<file path="src/rtl/layer_controller.sv">
// Sequences one bitstream-layer evaluation (clear, optional warmup, counted run, done) and reports per-neuron ones counts.
// Optional feature: define LAYER_CTRL_WARMUP_EN to add WARMUP_CYCLES of uncounted settle time between CLEAR and RUN.
module layer_controller #(
  parameter int NEURON_COUNT  = 2,
  parameter int STREAM_LENGTH = 256,
  parameter int WARMUP_CYCLES = 4,
  localparam int CW = $clog2(STREAM_LENGTH + 1)
) (
  input  logic                       clk,
  input  logic                       n_rst,
  input  logic                       start,
  input  logic                       abort,
  input  logic [NEURON_COUNT-1:0]    layer_output,
  output logic                       layer_n_rst,
  output logic                       busy,
  output logic                       done,
  output logic [NEURON_COUNT*CW-1:0] counts
);

  localparam logic [2:0] IDLE   = 3'd0;
  localparam logic [2:0] CLEAR  = 3'd1;
  localparam logic [2:0] RUN    = 3'd2;
  localparam logic [2:0] DONE   = 3'd3;
`ifdef LAYER_CTRL_WARMUP_EN
  localparam logic [2:0] WARMUP = 3'd4;
  localparam int TMAX = (WARMUP_CYCLES > STREAM_LENGTH) ? WARMUP_CYCLES : STREAM_LENGTH;
`else
  localparam int TMAX = STREAM_LENGTH;
`endif
  localparam int TW = $clog2(TMAX + 1);

  if (STREAM_LENGTH < 1 || WARMUP_CYCLES < 1) begin : g_bad_cfg
    $error("layer_controller: STREAM_LENGTH and WARMUP_CYCLES must both be at least 1");
  end

  logic [2:0]                 state_q, state_d;
  logic [TW-1:0]              cyc_q, cyc_d;
  logic [NEURON_COUNT*CW-1:0] counts_q, counts_d;
  logic                       layer_n_rst_q, layer_n_rst_d;
  logic                       in_eval;

  assign in_eval = (state_q == CLEAR) || (state_q == RUN)
`ifdef LAYER_CTRL_WARMUP_EN
                   || (state_q == WARMUP)
`endif
                   ;

  always_comb begin
    state_d  = state_q;
    counts_d = counts_q;
    case (state_q)
      IDLE: begin
        if (start) state_d = CLEAR;
      end
      CLEAR: begin
`ifdef LAYER_CTRL_WARMUP_EN
        state_d = WARMUP;
`else
        state_d = RUN;
`endif
      end
`ifdef LAYER_CTRL_WARMUP_EN
      WARMUP: begin
        if (cyc_q == TW'(WARMUP_CYCLES - 1)) state_d = RUN;
      end
`endif
      RUN: begin
        for (int i = 0; i < NEURON_COUNT; i++) begin
          if (layer_output[i]) counts_d[i*CW +: CW] = counts_q[i*CW +: CW] + CW'(1);
        end
        if (cyc_q == TW'(STREAM_LENGTH - 1)) state_d = DONE;
      end
      DONE: begin
        state_d = IDLE;
      end
      default: begin
        state_d = IDLE;
      end
    endcase

    // Abort overrides whatever the active state decided, including the RUN increment.
    if (abort && in_eval) begin
      state_d  = IDLE;
      counts_d = '0;
    end
    if (state_q == IDLE && state_d == CLEAR) counts_d = '0;
  end

  // One shared duration counter, restarted on every state change.
  always_comb begin
    cyc_d = cyc_q;
    if (state_d != state_q) begin
      cyc_d = '0;
    end else if (state_q == RUN
`ifdef LAYER_CTRL_WARMUP_EN
                 || state_q == WARMUP
`endif
                 ) begin
      cyc_d = cyc_q + TW'(1);
    end
  end

  always_comb begin
    layer_n_rst_d = (state_d == RUN) || (state_d == DONE)
`ifdef LAYER_CTRL_WARMUP_EN
                    || (state_d == WARMUP)
`endif
                    ;
  end

  always_ff @(posedge clk or negedge n_rst) begin
    if (!n_rst) begin
      state_q       <= IDLE;
      cyc_q         <= '0;
      counts_q      <= '0;
      layer_n_rst_q <= 1'b0;
    end else begin
      state_q       <= state_d;
      cyc_q         <= cyc_d;
      counts_q      <= counts_d;
      layer_n_rst_q <= layer_n_rst_d;
    end
  end

  assign busy        = in_eval;
  assign done        = (state_q == DONE);
  assign layer_n_rst = layer_n_rst_q;
  assign counts      = counts_q;

endmodule
</file>
<file path="config.mk">
export PLATFORM = ihp-sg13g2
export DESIGN_NAME = layer_controller
export DESIGN_NICKNAME = d
export VERILOG_FILES = /design/src/rtl/layer_controller.sv
export SDC_FILE = /design/constraint.sdc
export NUM_CORES = 1
export LEC_CHECK = 0
export BUFFER_PORTS_ARGS = -buffer_cell sg13g2_buf_2
export CELL_PAD_IN_SITES_DETAIL_PLACEMENT = 0
export CELL_PAD_IN_SITES_GLOBAL_PLACEMENT = 1
export CORE_MARGIN = 20
export CORE_UTILIZATION = 35
export CTS_BUF_LIST = sg13g2_buf_16
export DETAILED_ROUTE_END_ITERATION = 10
export PLACE_DENSITY = 0.61
export SYNTH_ARGS = -nofsm -noshare
export SYNTH_HDL_FRONTEND = slang
export SYNTH_SLANG_ARGS = --single-unit
export TNS_END_PERCENT = 10
</file>
<file path="constraint.sdc">
create_clock -name clk -period 1.05 [get_ports clk]
set_input_delay 0.21 -clock clk [delete_from_list [all_inputs] [get_ports clk]]
set_output_delay 0.21 -clock clk [all_outputs]
set_load 0.005 [all_outputs]
</file>
==> results of run 1 <==
power by group through the flow:
stage	clock [W]	sequential [W]	combinational, W
4_1_cts	0.00170	0.00159	0.000293
2_1_floorplan	0	0.00158	0.000234
3_5_place_dp	0	0.00160	0.000292
3_3_place_gp	0	0.00160	0.000291
5_1_grt	0.00175	0.00159	0.000333
6_report	0.00168	0.00159	0.000297
registers in the layout, summed over array words and instances (netlist names):
register and cells:
layer_n_rst 1, cyc_q 9, counts 18, state_q 1
cells in the mapped netlist:
library cell and instances:
dfrbpq_1 29, nor2_1 28, xnor2_1 21, inv_1 10, nor3_1 10, nand2_1 8
nor4_2 8, nand4_1 5, buf_8 4, nand3_1 4, nor2b_1 4, o21ai_1 4
a21oi_1 3, xor2_1 3, buf_4 2, nand3b_1 2, or3_1 2, a21oi_2 1
and2_1 1, nand2b_1 1, nor3_2 1, nor4_1 1, or4_1 1
cells by family (layout without fill, tap and decap cells):
| logic type | count (synthesis) | count (layout) | share of synthesized area |
|---|---|---|---|
| flip-flops | 29 | 29 | 0.5094 |
| AND/OR/NAND/NOR | 76 | 76 | 0.2739 |
| XOR/XNOR | 24 | 24 | 0.1249 |
| AO/OA/AOI/OAI | 8 | 8 | 0.02798 |
| buffers and inverters | 16 | 72 | 0.06376 |
worst max-delay path, cell delays in order (launching register included):
cell and delay, ns:
dfrbpq_1 0.26, xor2_1 0.17, buf_1 0.10, buf_2 0.08
per-stage QoR:
stage                     setup TNS [ns]  power, W  setup slack (ns)
after global placement                 0  0.001886           0.07159
after detailed placement               0  0.001892           0.02043
after global routing           -0.006776  0.003679         -0.006776
final                                  0  0.003563           0.07942
after floorplan                        0  0.001818            0.1674
after CTS                              0  0.003587           0.01953
metal layers:
layer / up-vias / track usage / wire length (um)
Metal1: 643 / - / -
Metal2: 489 / 0.1095 / 2726
Metal3: 8 / 0.07030 / 2193
Metal4: 0 / 0 / 31
Metal5: - / 0 / 0
layout make-up:
cell class	instances	area [um^2]
repair buffers	50	424.6
flip-flops and latches	29	1422
clock inverters	3	16.33
inverters	10	54.43
fillers	439	3868
clock buffers	9	408.2
multi-input cells	108	1190
worst max path at each step:
| stage | from | to | slack (ns) | depth (start not counted) |
|---|---|---|---|---|
| 3_3_place_gp | layer_output[0] | counts[8] | 0.07 | 6 |
| 4_1_cts | layer_n_rst | counts[16] | 0.02 | 5 |
| 2_1_floorplan | layer_n_rst | counts[5] | 0.17 | 7 |
| 6_report | state_q[0] | busy | 0.08 | 3 |
| 5_1_grt | state_q[0] | counts[16] | -0.007 | 5 |
| 3_5_place_dp | layer_n_rst | counts[16] | 0.02 | 5 |
cell usage in the layout, fill, tap and decap left out:
| cell type | count |
|---|---|
| o21ai_1 | 4 |
| inv_1 | 13 |
| nor4_2 | 8 |
| and2_1 | 1 |
| nor3_1 | 10 |
| buf_16 | 9 |
| or3_1 | 2 |
| nand2b_1 | 1 |
| buf_4 | 1 |
| nand3_1 | 4 |
| xnor2_1 | 21 |
| nor4_1 | 1 |
| buf_1 | 19 |
| buf_2 | 30 |
| nor2b_1 | 4 |
| or4_1 | 1 |
| nor3_2 | 1 |
| dfrbpq_1 | 28 |
| a21oi_2 | 1 |
| nor2_1 | 28 |
| a21oi_1 | 3 |
| dfrbpq_2 | 1 |
| nand4_1 | 5 |
| xor2_1 | 3 |
| nand3b_1 | 2 |
| nand2_1 | 8 |
what timing repair did:
| action | CTS | global route |
|---|---|---|
| endpoints found under the setup margin | 0 | 15 |
| gates resized for setup | 0 | 3 |
| setup buffers | 0 | 1 |
==> metrics, run 1 <==
antenna-violating nets left=0; area of the mapped netlist=between 0.002 and 0.003 mm^2; Lkg Pwr=around 260 nW; nets@finish=between 200 and 250; Cells after Synth=153; Seq/Total Area, Yosys=0.5094; RSZ-0062 raised after global routing=true; tap cells=0; # DRC=0; max-fanout violation count=0; maxcap violations=0; synth top area cells=dfrbpq_1, xnor2_1, nor2_1, nor4_2, buf_8; element type at the critical path end=output pin; Syn Area/Cell=approximately 18 um^2; Num CTS Buffers=9; TritonCTS clock tree=done; Worst setup SP type=flip-flop; yosys warns=1; n_diodes=0; DIE HEIGHT=129.3 um; Die ar.=around 0.017 mm^2; first-pass GRT wire length=7675 um; CTS Hold Buffers Added=0; worst hold start=abort; crit-path max FO=8; Req. time, crit path=roughly 0.84 ns; Post-Place Cells=196; largest net degree at the start of global routing=9; Post-DP HPWL=between 3000 and 4000 um; Clk pwr share=0.470; Worst Hold Depth=2; initial antenna violation count=0; die span in x=around 130 um; Layout Utilization=0.4762; Final Skew=0.003769 ns; crit path kind=flip-flop to output pin; Sw Pwr=0.0006379 W; initial drt markers=50; Clock transition at path regs=0.02 ns; FMAX=approximately 1000 MHz; Comb pwr share=0.083; critical path arrival=~0.76 ns; clk sinks=29; Clock Latency Late Sink=roughly 0.16 ns; PwrDens=between 1000 and 1500 mW/mm^2; share of cells above drive strength 1=0.2440; crit share post-route=0.9244; register bit total from synthesis=29; Final Hold Viols=0; core area=between 0.007 and 0.008 mm^2; hold endpoint=layer_n_rst; top cell type's share of synthesized area=0.5094; GRT Total Usage=0.04383; row count=22; gpl congestion=0.4867; status=finished clean; routed len/inst=between 20 and 25 um; flop2flop setup slack=0.09 ns; Initial Utilization=0.3776; design area=between 0.003 and 0.004 mm^2; WL final=around 5000 um; Post-Layout Cell Count=209; Hold Slack=approximately 0.19 ns; depth of the worst register-to-register path=4; Via Count=between 1,000 and 1,500; top cell type by total area after synthesis=dfrbpq_1; I/O Pins=27; Cell Area, Placed=slightly above 0.003 mm^2; DR vias/cell=5.455; Critical R2R Capture=cyc_q[8]; Max Transition Viols Final=0; Worst VDD drop=~6.9 mV; Clock Tree Buf Depth=2; relative slew slack=0.8989; Synth Net Count=between 150 and 200; post-synth cell types=23; htree depth=3; number of global-route vias before repair=approximately 1,200; clock root cell=buf_16; worst min-delay path category=input pin to flip-flop; first drt pass iteration count=4; # setup viols final=0; crit path time final=0.9706 ns; Pint=just under 0.003 W; GR Overflow Total=0; number of buffers added on ports=26; Switching Fraction=0.1790; worst r2r src=cyc_q[2]; synthesis-to-layout area growth=26.09%; Flop pwr share=0.446; Worst-Margin Slew=0.2536 ns
No activity file was read; power rests on OpenSTA's default activity.
==> run 2, diff against run 1 <==
CORE_ASPECT_RATIO = 1.1   (was default)
CORE_MARGIN = 17   (was 20)
==> run 2 against run 1 <==
Non-clock buffer count is 2 higher. Critical path type unchanged. Die area is 9.0% lower. Worst setup slack better by 0.022 ns. Wire length is 1.4% higher. Global-route usage is 0.63 points higher. Cell area is 0.62% higher.
==> metrics, run 2 (synthesis results as in run 1) <==
status=finished clean; Worst setup SP type=flip-flop; Max Transition Viols Final=0 (unchanged); crit share post-route=0.9031 (-0.02131); # DRC=0 (unchanged); die span in x=119.1 um (-7.9%); DR vias/cell=5.545 (+1.7%); n_diodes=0 (unchanged); # fillers=458 (+4.3%); Worst VDD drop=5.143 mV (-25%); synthesis-to-layout area growth=26.87%; share of cells above drive strength 1=0.2464 (+0.002426); Clock Tree Buf Depth=2 (unchanged); WL final=5021 um (+1.4%); largest net degree at the start of global routing=9 (unchanged); RSZ-0062 raised after global routing=false; TritonCTS clock tree=done; clk sinks=29 (unchanged); worst min-delay path category=input pin to flip-flop; routed len/inst=23.80 um (+0.45%); initial drt markers=37 (-26%); core area=0.007664 mm^2 (+3.8%); Worst-Margin Slew=0.2253 ns (-0.02836 ns); Post-DP HPWL=3770 um (+0.11%); nets@finish=216 (+0.93%); htree depth=3 (unchanged); most frequent cells in the layout=buf_2, nor2_1, dfrbpq_1, xnor2_1, buf_1; # setup viols final=0 (unchanged); crit path kind=flip-flop to output pin; DIE HEIGHT=127.6 um (-1.3%); first-pass GRT wire length=8107 um (+5.6%); FMAX=1055 MHz (+2.4%); Final Hold Viols=0 (unchanged); Die ar.=0.01520 mm^2 (-9.0%); tap cells=0 (unchanged); Clock transition at path regs=0.02 ns (about the same); row count=24 (+9.1%); Reg area=0.001422 mm^2 (unchanged); GRT Total Usage=0.05012 (+0.006290); Layout Utilization=0.4616 (-0.01452); relative slew slack=0.9102 (+0.01131); max incr delay on CP=0.24 ns (-0.02 ns); Initial Utilization=0.3639 (-0.01377); I/O Pins=27 (unchanged); antenna-violating nets left=0 (unchanged); Final Skew=0.007378 ns (+0.003609 ns); most common cell after layout, fill and taps aside=buf_2; initial antenna violation count=0 (unchanged); GR Overflow Total=0 (unchanged); critical path arrival=0.74 ns (-0.02 ns); max FFs per register=18 (unchanged); Req. time, crit path=0.84 ns (about the same); PwrDens=1009 mW/mm^2 (-0.44%); maxcap violations=0 (unchanged); slack of the critical path=0.1018 ns (+0.02237 ns); number of buffers added on ports=26 (unchanged); Setup WS pre-CTS=0.09208 ns (+0.07165 ns); number of global-route vias before repair=1,240 (+4.2%); crit-path max FO=6 (-2); crit path time final=0.9482 ns (-0.02237 ns); element type at the critical path end=output pin; CTS Hold Buffers Added=0 (unchanged); clock root cell=buf_16; setup TNS=0 ns (unchanged); Via Count=1,170 (+2.6%); gpl congestion=0.4768 (-2.0%); Clock Latency Late Sink=0.16 ns (about the same); area occupied by multi-input gates=0.001190 mm^2 (unchanged); Critical Path, Cell by Cell=buf_1 > and2_1 > buf_2; max-fanout violation count=0 (unchanged); Lkg Pwr=276.7 nW (+5.8%); Num CTS Buffers=9 (unchanged); first drt pass iteration count=4 (unchanged); crit path max-delay cell type=dfrbpq_1
run 2: layout make-up:
| type | count | share of cell area |
|---|---|---|
| Clock buffer | 9 | 0.1154 |
| Clock inverter | 3 | 0.004615 |
| Inverter | 10 | 0.01538 |
| Multi-Input combinational cell | 108 | 0.3364 |
| Sequential cell | 29 | 0.4021 |
| Timing Repair Buffer | 52 | 0.1262 |
run 2: worst max-delay path: cells and delay by family, from the launching register on:
family,cells,cell delay (ns)
and+or+nand+nor,1,0.11
DFF,1,0.24
buffers and inverters,2,0.23
run 2: power breakdown:
group | internal (W) | switching, W
clock network | 0.00125 | 0.000425
logic | 0.000124 | 0.000182
registers | 0.00156 | 0.0000315
total | 0.00293 | 0.000639
run 2: path summary, 6_finish.rpt:
check | to | slack [ns] | cells past startpoint | start
min in group asynchronous | counts[9] | 0.28 | 1 | n_rst
setup reg to reg | cyc_q[6] | 0.10 | 4 | cyc_q[5]
hold reg to reg | cyc_q[8] | 0.27 | 2 | cyc_q[8]
hold / removal | layer_n_rst | 0.19 | 2 | abort
max in group asynchronous | cyc_q[2] | 0.47 | 2 | n_rst
setup / recovery | done | 0.10 | 3 | state_q[0]
run 2: metal layers:
| metal | wire, um | GRT usage | vias to the layer above |
|---|---|---|---|
| Metal1 | - | - | 653 |
| Metal2 | 3063 | 0.1440 | 502 |
| Metal3 | 1908 | 0.06671 | 15 |
| Metal4 | 49 | 0 | 0 |
| Metal5 | 0 | 0 | - |
run 2: timing repair:
action,4_1_cts,5_1_grt
endpoints found under the setup margin,0,16
setup buffers,0,4
gates resized for setup,0,2
run 2: metrics by stage:
stage / std cells / area (um^2) / power [W] / hold WS, ns
global placement: 195 / 3075 / 0.001885 / 0.2656
finish: 211 / 3538 / 0.003569 / 0.1923
CTS: 207 / 3500 / 0.003583 / 0.1847
global route: 211 / 3538 / 0.003694 / 0.1908
floorplan: 153 / 2789 / 0.001818 / 0.2537
detailed placement: 195 / 3075 / 0.001892 / 0.2697
==> run 3, diff against run 2 <==
SETUP_SLACK_MARGIN = 0.4   (was default)
==> run 3 against run 2 <==
Final cell count up 4.7%. Register-to-register slack gained 0.03 ns. Combinational power is 13% higher. Sequential cell count unchanged. Via count is 4.7% higher. Clock-buffer cell count unchanged. First-iteration DRC count grew 110%. Clock skew fell by 0.0053 ns. Critical path depth is 2 higher. Global-route usage is 0.20 points lower. Critical path type is now flip-flop to flip-flop. Highest routed layer unchanged.
==> metrics, run 3 (synthesis results as in run 1) <==
status=finished clean; clk sinks=29 (unchanged); critical path arrival=0.95 ns (+0.21 ns); WL final=4986 um (-0.70%); Worst VDD drop=6.304 mV (+23%); first-pass GRT wire length=7992 um (-1.4%); Metal2 Wirelength=2787 um (-9.0%); Metal3 WL=2160 um (+13%); Clock transition at path regs=0.02 ns (about the same); Req. time, crit path=1.09 ns (+0.25 ns); Critical Path, Cell by Cell=nand3b_1 > buf_8 > nor4_2 > xnor2_1 > nor2_1; Num CTS Buffers=9 (unchanged); Pint=0.002972 W (+1.4%); routed len/inst=22.56 um (-5.2%); worst min-delay path category=input pin to flip-flop; Max Transition Viols Final=0 (unchanged); GR Overflow Total=0 (unchanged); Switching Fraction=0.1807 (+0.001608); element type at the critical path end=flip-flop; crit-path max FO=7 (+1); Cell Area, Placed=0.003063 mm^2 (-0.41%); clock root cell=buf_16; Via Count=1,225 (+4.7%); Clock Latency Late Sink=0.16 ns (about the same); Initial Utilization=0.3639 (unchanged); most frequent cells in the layout=buf_2, nor2_1, xnor2_1, buf_1, dfrbpq_1; RSZ-0062 raised after global routing=true; worst r2r src=layer_n_rst; crit path from=layer_n_rst; Hold Slack=0.2022 ns (+0.009981 ns); # DRC=0 (unchanged); DIE HEIGHT=127.6 um (unchanged); Worst Hold Depth=2 (unchanged); antenna-violating nets left=0 (unchanged); largest net degree at the start of global routing=9 (unchanged); initial drt markers=78 (+110%); share of cells above drive strength 1=0.3394 (+0.09292); max FFs per register=18 (unchanged); tap cells=0 (unchanged); htree depth=3 (unchanged); maxcap violations=0 (unchanged); most common cell after layout, fill and taps aside=buf_2; n_diodes=0 (unchanged); Lkg Pwr=267.6 nW (-3.3%); max-fanout violation count=0 (unchanged); DR vias/cell=5.543 (about the same); die span in x=119.1 um (unchanged); Worst setup SP type=flip-flop; nets@finish=223 (+3.2%); design area=0.003707 mm^2 (+4.8%); synthesis-to-layout area growth=32.92%; flop2flop setup slack=0.13 ns (+0.03 ns); Die ar.=0.01520 mm^2 (unchanged); TritonCTS clock tree=done; first drt pass iteration count=4 (unchanged); # setup viols final=0 (unchanged); Critical R2R Capture=counts[4]; FMAX=1089 MHz (+3.3%); Post-DP HPWL=3691 um (-2.1%); Clk pwr share=0.465 (-0.004); Clock Tree Buf Depth=2 (unchanged); max incr delay on CP=0.22 ns (-0.02 ns); WL Metal4=37 um (-24%); crit path to=counts[4]; crit path kind=flip-flop to flip-flop; number of buffers added on ports=26 (unchanged); Comb pwr share=0.095 (+0.009); CTS Hold Buffers Added=0 (unchanged); gpl congestion=0.4741 (-0.57%); crit path max-delay cell type=dfrbpq_2; # fillers=465 (+1.5%); PwrDens=978.7 mW/mm^2 (-3.0%); Flop pwr share=0.440 (-0.005); I/O Pins=27 (unchanged); Post-Place Cells=193 (-1.0%); Sw Pwr=0.0006558 W (+2.6%); number of global-route vias before repair=1,309 (+5.6%); Final Hold Viols=0 (unchanged); Worst-Margin Slew=0.1886 ns (-0.03665 ns); Final Skew=0.002087 ns (-0.005291 ns); depth of the worst register-to-register path=5 (+1); relative slew slack=0.9248 (+0.01462); GRT Total Usage=0.04808 (-0.002046); setup TNS=0 ns (unchanged); core area=0.007664 mm^2 (unchanged); Post-Layout Cell Count=221 (+4.7%); crit path time final=0.9181 ns (-0.03011 ns); initial antenna violation count=0 (unchanged); crit share post-route=0.8744 (-0.02868); row count=24 (unchanged)
## run 3: timing repair
item | in CTS | in global routing
endpoints found under the setup margin | 49 | 50
resized for setup | 8 | 15
setup buffers | 6 | 7
pin swaps | 7 | 10
## run 3: layout make-up
| cell class | instances | area (um^2) | share of cell area |
|---|---|---|---|
| Sequential cell | 29 | 1437 | 0.3877 |
| Multi-Input combinational cell | 108 | 1237 | 0.3338 |
| Timing Repair Buffer | 59 | 537.1 | 0.1449 |
| Clock buffer | 9 | 408.2 | 0.1101 |
| Inverter | 10 | 54.43 | 0.01468 |
| Clock inverter | 6 | 32.66 | 0.008811 |
## run 3: worst max-delay path, delay by kind of cell (launching register included)
| kind | cells | cell delay [ns] |
|---|---|---|
| xor+xnor | 1 | 0.12 |
| buf+inv | 1 | 0.12 |
| flops | 1 | 0.22 |
| simple gates | 3 | 0.32 |
## run 3: worst min path at each step
stage,to,from
after global placement,cyc_q[8],cyc_q[8]
after CTS,layer_n_rst,abort
final,layer_n_rst,abort
after detailed placement,cyc_q[8],cyc_q[8]
after global routing,layer_n_rst,abort
after floorplan,cyc_q[8],cyc_q[8]
## run 3: metrics by stage
step | power, W | util | setup slack, ns
3_3_place_gp | 0.001885 | 0.3996 | 0.07191
2_1_floorplan | 0.001842 | - | 0.1827
4_1_cts | 0.003621 | 0.4688 | 0.1086
5_1_grt | 0.003742 | 0.4837 | 0.06047
3_5_place_dp | 0.001893 | 0.3996 | 0.07444
6_report | 0.003628 | 0.4837 | 0.1319
## run 3: power by group through the flow
stage | combinational, W | sequential [W] | clock (W)
after floorplan | 0.000255 | 0.00159 | 0
after global placement | 0.000284 | 0.00160 | 0
after detailed placement | 0.000288 | 0.00160 | 0
after CTS | 0.000312 | 0.00160 | 0.00171
after global routing | 0.000383 | 0.00160 | 0.00176
final | 0.000345 | 0.00160 | 0.00169
## run 3: layer usage
| layer | vias up | GRT usage | share of wire |
|---|---|---|---|
| Metal1 | 666 | - | - |
| Metal2 | 547 | 0.1212 | 0.56 |
| Metal3 | 12 | 0.07669 | 0.43 |
| Metal4 | 0 | 0 | 0.0074 |
| Metal5 | - | 0 | 0 |
